## config.mk

```make
export PLATFORM = ihp-sg13g2
export DESIGN_NAME = adc_frame_unpacker
export DESIGN_NICKNAME = d
export VERILOG_FILES = /design/src/rtl/adc_frame_unpacker.sv
export SDC_FILE = /design/constraint.sdc
export NUM_CORES = 2
export LEC_CHECK = 0
export BUFFER_PORTS_ARGS = -buffer_cell sg13g2_buf_4
export CELL_PAD_IN_SITES_DETAIL_PLACEMENT = 1
export CELL_PAD_IN_SITES_GLOBAL_PLACEMENT = 2
export CORE_MARGIN = 24
export CORE_UTILIZATION = 40
export DETAILED_ROUTE_END_ITERATION = 6
export PLACE_DENSITY_LB_ADDON = 0.1
export SLEW_MARGIN = 20
export SYNTH_ARGS = -nofsm -noshare
export SYNTH_HDL_FRONTEND = slang
export SYNTH_SLANG_ARGS = --single-unit
```

## constraint.sdc

```tcl
create_clock -name MCLK -period 13.46 [get_ports MCLK]
set_input_delay 1.346 -clock MCLK [delete_from_list [all_inputs] [get_ports MCLK]]
set_output_delay 1.346 -clock MCLK [all_outputs]
set_load 0.05 [all_outputs]
```

## src/rtl/adc_frame_unpacker.sv

```systemverilog
// Purpose: unpacks 4x64-bit ADC frames into 8 tagged, sign-extended 32-bit samples
//          held in a first-word-fall-through FIFO.
// Latency: the frame is latched at the end of the marker cycle t. Channel 0 is visible at t+2,
//          and one channel is written per cycle after that.
// Backpressure: SAMPLE_VALID/SAMPLE_READY on the output. A frame is admitted only when 8 entries
//          are free; otherwise the whole frame is dropped, counted and flagged.
// Ports: MCLK/RST (async, active-high); DATA_READY + DATA[3:0][63:0] from capture;
//        SAMPLE_VALID/SAMPLE_READY + SAMPLE/CHANNEL/FRAME_START to the DSP chain;
//        ERR_CLR clears the sticky OVERRUN/STATUS_ERR and the saturating DROP_COUNT.
module adc_frame_unpacker #(
    parameter int FIFO_DEPTH = 16   // power of two, >= 8
) (
    input  logic             MCLK,
    input  logic             RST,
    input  logic             DATA_READY,
    input  logic [3:0][63:0] DATA,
    input  logic             SAMPLE_READY,
    input  logic             ERR_CLR,
    output logic             SAMPLE_VALID,
    output logic [31:0]      SAMPLE,
    output logic [2:0]       CHANNEL,
    output logic             FRAME_START,
    output logic             OVERRUN,
    output logic             STATUS_ERR,
    output logic [7:0]       DROP_COUNT
);

    localparam int AW = $clog2(FIFO_DEPTH);
    localparam int CW = AW + 1;

    typedef enum logic {IDLE, PUSH} state_t;

    state_t           state;
    logic [2:0]       idx;
    logic             drdy_q;
    logic [3:0][63:0] frame_q;

    logic [35:0]      mem [FIFO_DEPTH];
    logic [AW-1:0]    wr_ptr;
    logic [AW-1:0]    rd_ptr;
    logic [CW-1:0]    count;

    logic             marker;
    logic             free_ok;
    logic             drop;
    logic             push;
    logic             pop;
    logic [63:0]      lane_w;
    logic [31:0]      slot;
    logic [35:0]      push_dat;

    // A frame marker is the falling edge of DATA_READY.
    assign marker  = drdy_q & ~DATA_READY;
    // Uses the count from before this cycle's update, so a same-cycle pop does not help admission.
    assign free_ok = (CW'(FIFO_DEPTH) - count) >= CW'(8);
    // A marker seen while a frame is still being pushed cannot be latched and is dropped.
    assign drop    = marker & ((state == PUSH) | ~free_ok);

    assign push    = (state == PUSH);
    assign pop     = SAMPLE_VALID & SAMPLE_READY;

    // Even channels come from the upper half of a lane word and odd channels from the lower half.
    assign lane_w   = frame_q[idx[2:1]];
    assign slot     = idx[0] ? lane_w[31:0] : lane_w[63:32];
    assign push_dat = {(idx == 3'd0), idx, {{8{slot[31]}}, slot[31:8]}};

    assign SAMPLE_VALID = (count != '0);
    assign {FRAME_START, CHANNEL, SAMPLE} = mem[rd_ptr];

    // Frame FSM and sticky error flags
    always_ff @(posedge MCLK or posedge RST) begin
        if (RST) begin
            state      <= IDLE;
            idx        <= 3'd0;
            drdy_q     <= 1'b0;
            frame_q    <= '0;
            OVERRUN    <= 1'b0;
            STATUS_ERR <= 1'b0;
            DROP_COUNT <= 8'd0;
        end else begin
            drdy_q <= DATA_READY;
            case (state)
                IDLE: begin
                    if (marker && free_ok) begin
                        frame_q <= DATA;
                        idx     <= 3'd0;
                        state   <= PUSH;
                    end
                end
                PUSH: begin
                    idx <= idx + 3'd1;
                    if (idx == 3'd7) begin
                        state <= IDLE;
                    end
                end
                default: state <= IDLE;
            endcase

            // A clear wins over any set that happens in the same cycle.
            if (ERR_CLR) begin
                OVERRUN    <= 1'b0;
                STATUS_ERR <= 1'b0;
                DROP_COUNT <= 8'd0;
            end else begin
                if (drop) begin
                    OVERRUN <= 1'b1;
                    if (DROP_COUNT != 8'hFF) begin
                        DROP_COUNT <= DROP_COUNT + 8'd1;
                    end
                end
                if (push && (slot[7:0] != 8'd0)) begin
                    STATUS_ERR <= 1'b1;
                end
            end
        end
    end

    // The FIFO never overflows because a frame is admitted only when 8 entries are free.
    // The storage is reset so that the head entry, and therefore the outputs, read 0 after reset.
    always_ff @(posedge MCLK or posedge RST) begin
        if (RST) begin
            wr_ptr <= '0;
            rd_ptr <= '0;
            count  <= '0;
            for (int i = 0; i < FIFO_DEPTH; i++) begin
                mem[i] <= '0;
            end
        end else begin
            if (push) begin
                mem[wr_ptr] <= push_dat;
                wr_ptr      <= wr_ptr + AW'(1);
            end
            if (pop) begin
                rd_ptr <= rd_ptr + AW'(1);
            end
            case ({push, pop})
                2'b10:   count <= count + CW'(1);
                2'b01:   count <= count - CW'(1);
                default: count <= count;
            endcase
        end
    end

endmodule
```

==> results.json <==
{
  "cp.depth": 10,
  "startpoint_type": "flip-flop",
  "outcome": "finished with violations",
  "synthTopCellsByArea": "dfrbpq_1 (59%), mux4_1 (11%), mux2_1 (10%)",
  "drv_fanout": 1,
  "worstPathRequired_ns": 12.11,
  "critPathArrivalTime_ns": 3.06,
  "cts_resized": 0,
  "drt-initial-drc-count": 803,
  "synth_top_area_share": 0.595,
  "grt_pass1_vias": 24400,
  "yosysMostFrequentCell": "dfrbpq_1",
  "p_leak_uw": 5.29,
  "drv_cap": 0,
  "setup_tns_ns": 0,
  "fillers": 8992,
  "worstRegToRegCells": 10,
  "synth-seq-area-share": 0.595,
  "rsz0062_at_grt": "no",
  "clock_latency_ns": 0.35,
  "cts_tree": "built",
  "fin_nets": 3357,
  "r2r-start": "idx[1]",
  "slew_violations": 0,
  "ant_nets": 0,
  "worstSetupPathType": "flip-flop to primary output",
  "reg2reg_to": "mem[218]",
  "period_needed_ns": 4.41,
  "max-clock-path-buffers": 3,
  "synth_top_cell_by_area": "dfrbpq_1",
  "cts.hold.buffers_added": 0,
  "finalHoldViolCount": 0,
  "rows": 102,
  "cts.clk_slew.worst_paths_ns": 0.03,
  "crit_buf_inv": 6,
  "violations": "fanout limit",
  "synth-seq-cells": 732,
  "cts_sinks": 732,
  "drc": 0,
  "finalWeightedCongestion": 0.556,
  "critPathCapture": "SAMPLE[6]",
  "num_vias": 21400,
  "grt_use_total": 0.0893,
  "clockRootBuffer": "buf_16",
  "crit_chain": "buf_1 > buf_1 > buf_1 > buf_1 > buf_1 > mux4_1 > nor2b_1 > a21oi_1 > o21ai_1 > buf_4",
  "powerDensity_nw_per_um2": 139,
  "crit_top_cell": "buf_1",
  "r2r_slack_ns": 10.45,
  "ys_types": 31,
  "grt_overflow": 0,
  "coreArea_um2": 150000,
  "antenna_found_initial": 0,
  "yosysWarnings": 1,
  "drt-wirelength-per-cell_um": 42.4,
  "tap_cells": 0,
  "die_y_um": 436,
  "place_hpwl_um": 103000,
  "fin_crit_sh": 0.328,
  "syn_to_final_growth_pct": 15.9,
  "fin_util": 0.467,
  "first_pass_iters": 4,
  "cp_top_family": "buffers and inverters",
  "grt_max_degree": 17,
  "worst_path_largest_cell_delay_ns": 0.41,
  "post-cts-setup-buffers": 0,
  "ir_drop_v": 0.00131,
  "synth_area_um2": 60300,
  "vias_per_cell": 6.91,
  "start_util": 0.403,
  "endpoint_kind": "primary output",
  "synthesis.nets": 2787,
  "die_x_um": 436,
  "io_buffers": 307,
  "synth_common_cells": "dfrbpq_1 (732), a21oi_1 (425), nor2_1 (417)",
  "fmax_ghz": 0.227,
  "cts_made_buffers": 109,
  "startpoint": "rd_ptr[0]",
  "postRouteWirelength_um": 131000,
  "ioPinCount": 308,
  "grt_first_pass_wirelength_um": 195000,
  "synth_cells": 2526,
  "worst_pin_slew_ns": 0.904,
  "setup_viol": 0,
  "insertedDiodeCount": 0,
  "slowest_stage": "buf_1",
  "hp-class": "flip-flop to flip-flop",
  "die_area_um2": 190000,
  "h-tree-depth": 4,
  "drive_gt1_frac": 0.137,
  "synth_ff_type": "dfrbpq_1",
  "slew_headroom": 0.639,
  "clock_skew_ns": 0.00791,
  "crit_fanout": 8,
  "synth.avg_cell_area_um2": 23.9
}
## worst min-delay path by stage
stage	start	to	cells after the start
2_1_floorplan	mem[103]	mem[103]	2
3_3_place_gp	wr_ptr[1]	wr_ptr[1]	1
3_5_place_dp	wr_ptr[1]	wr_ptr[1]	1
4_1_cts	wr_ptr[1]	wr_ptr[1]	1
5_1_grt	wr_ptr[1]	wr_ptr[1]	1
6_report	wr_ptr[1]	wr_ptr[1]	1
## power breakdown
group / internal (µW) / switching (µW)
clock: 1220 / 644
sequential: 4420 / 397
combinational: 1470 / 1540
total: 7110 / 2580
## layout by cell type (no fill, tap or decap), types with 3 or more instances in the layout
master / instances
dfrbpq_1: 732
a21oi_1: 425
buf_1: 420
nor2_1: 417
mux2_1: 332
buf_4: 307
mux4_1: 176
buf_16: 113
nor2b_1: 40
o21ai_1: 20
nand2_1: 19
xnor2_1: 17
nor3_1: 15
nor4_1: 13
nand3_1: 11
nand4_1: 10
nand2b_1: 8
and4_1: 3
a22oi_1: 3
inv_1: 3
a21o_1: 3
## kinds of logic (layout without fill, tap and decap cells)
logic type / after synthesis / count (layout) / synth area share
AO/OA/AOI/OAI: 452 / 452 / 0.0684
AND/OR/NAND/NOR: 543 / 543 / 0.0700
multiplexers: 508 / 508 / 0.211
buffers and inverters: 272 / 845 / 0.0514
XOR/XNOR: 19 / 19 / 0.00457
flip-flops: 732 / 732 / 0.595
## layer usage
layer   track usage  up-vias  part of all wire  routed length (µm)
Metal1            -    10900                 -                   -
Metal5            0        -          0.000053                   7
Metal4     0.000197        2            0.0031                 405
Metal2        0.200    10500              0.50               66200
Metal3        0.160       90              0.49               64700
## cell type report
cell class	count	area [µm²]	share of cell area
clock buffers	113	5130	0.0734
inverters	4	23.6	0.000338
flip-flops and latches	732	35900	0.513
repair buffers	727	7500	0.107
multi-input cells	1522	21300	0.306
clock inverters	1	10.9	0.000156
## through the flow
step           worst slack, ns  instances  hold WS, ns  power, µW  area, µm²
2_1_floorplan             5.75       2526        0.281       7060      60300
5_1_grt                   8.77       3099        0.297      10200      69900
6_report                  9.05       3099        0.280       9690      69900
3_5_place_dp              9.35       2985        0.276       7900      64700
3_3_place_gp              9.49       2985        0.272       7810      64700
4_1_cts                   8.94       3099        0.285       9780      69900
## state kept, by name (all words and copies together) (netlist names)
register,count
DROP_COUNT,8
mem,448
rd_ptr,4
wr_ptr,4
OVERRUN,1
push,1
STATUS_ERR,1
drdy_q,1
idx,3
frame_q,256
count,5
No activity file was read; power rests on OpenSTA's default activity.
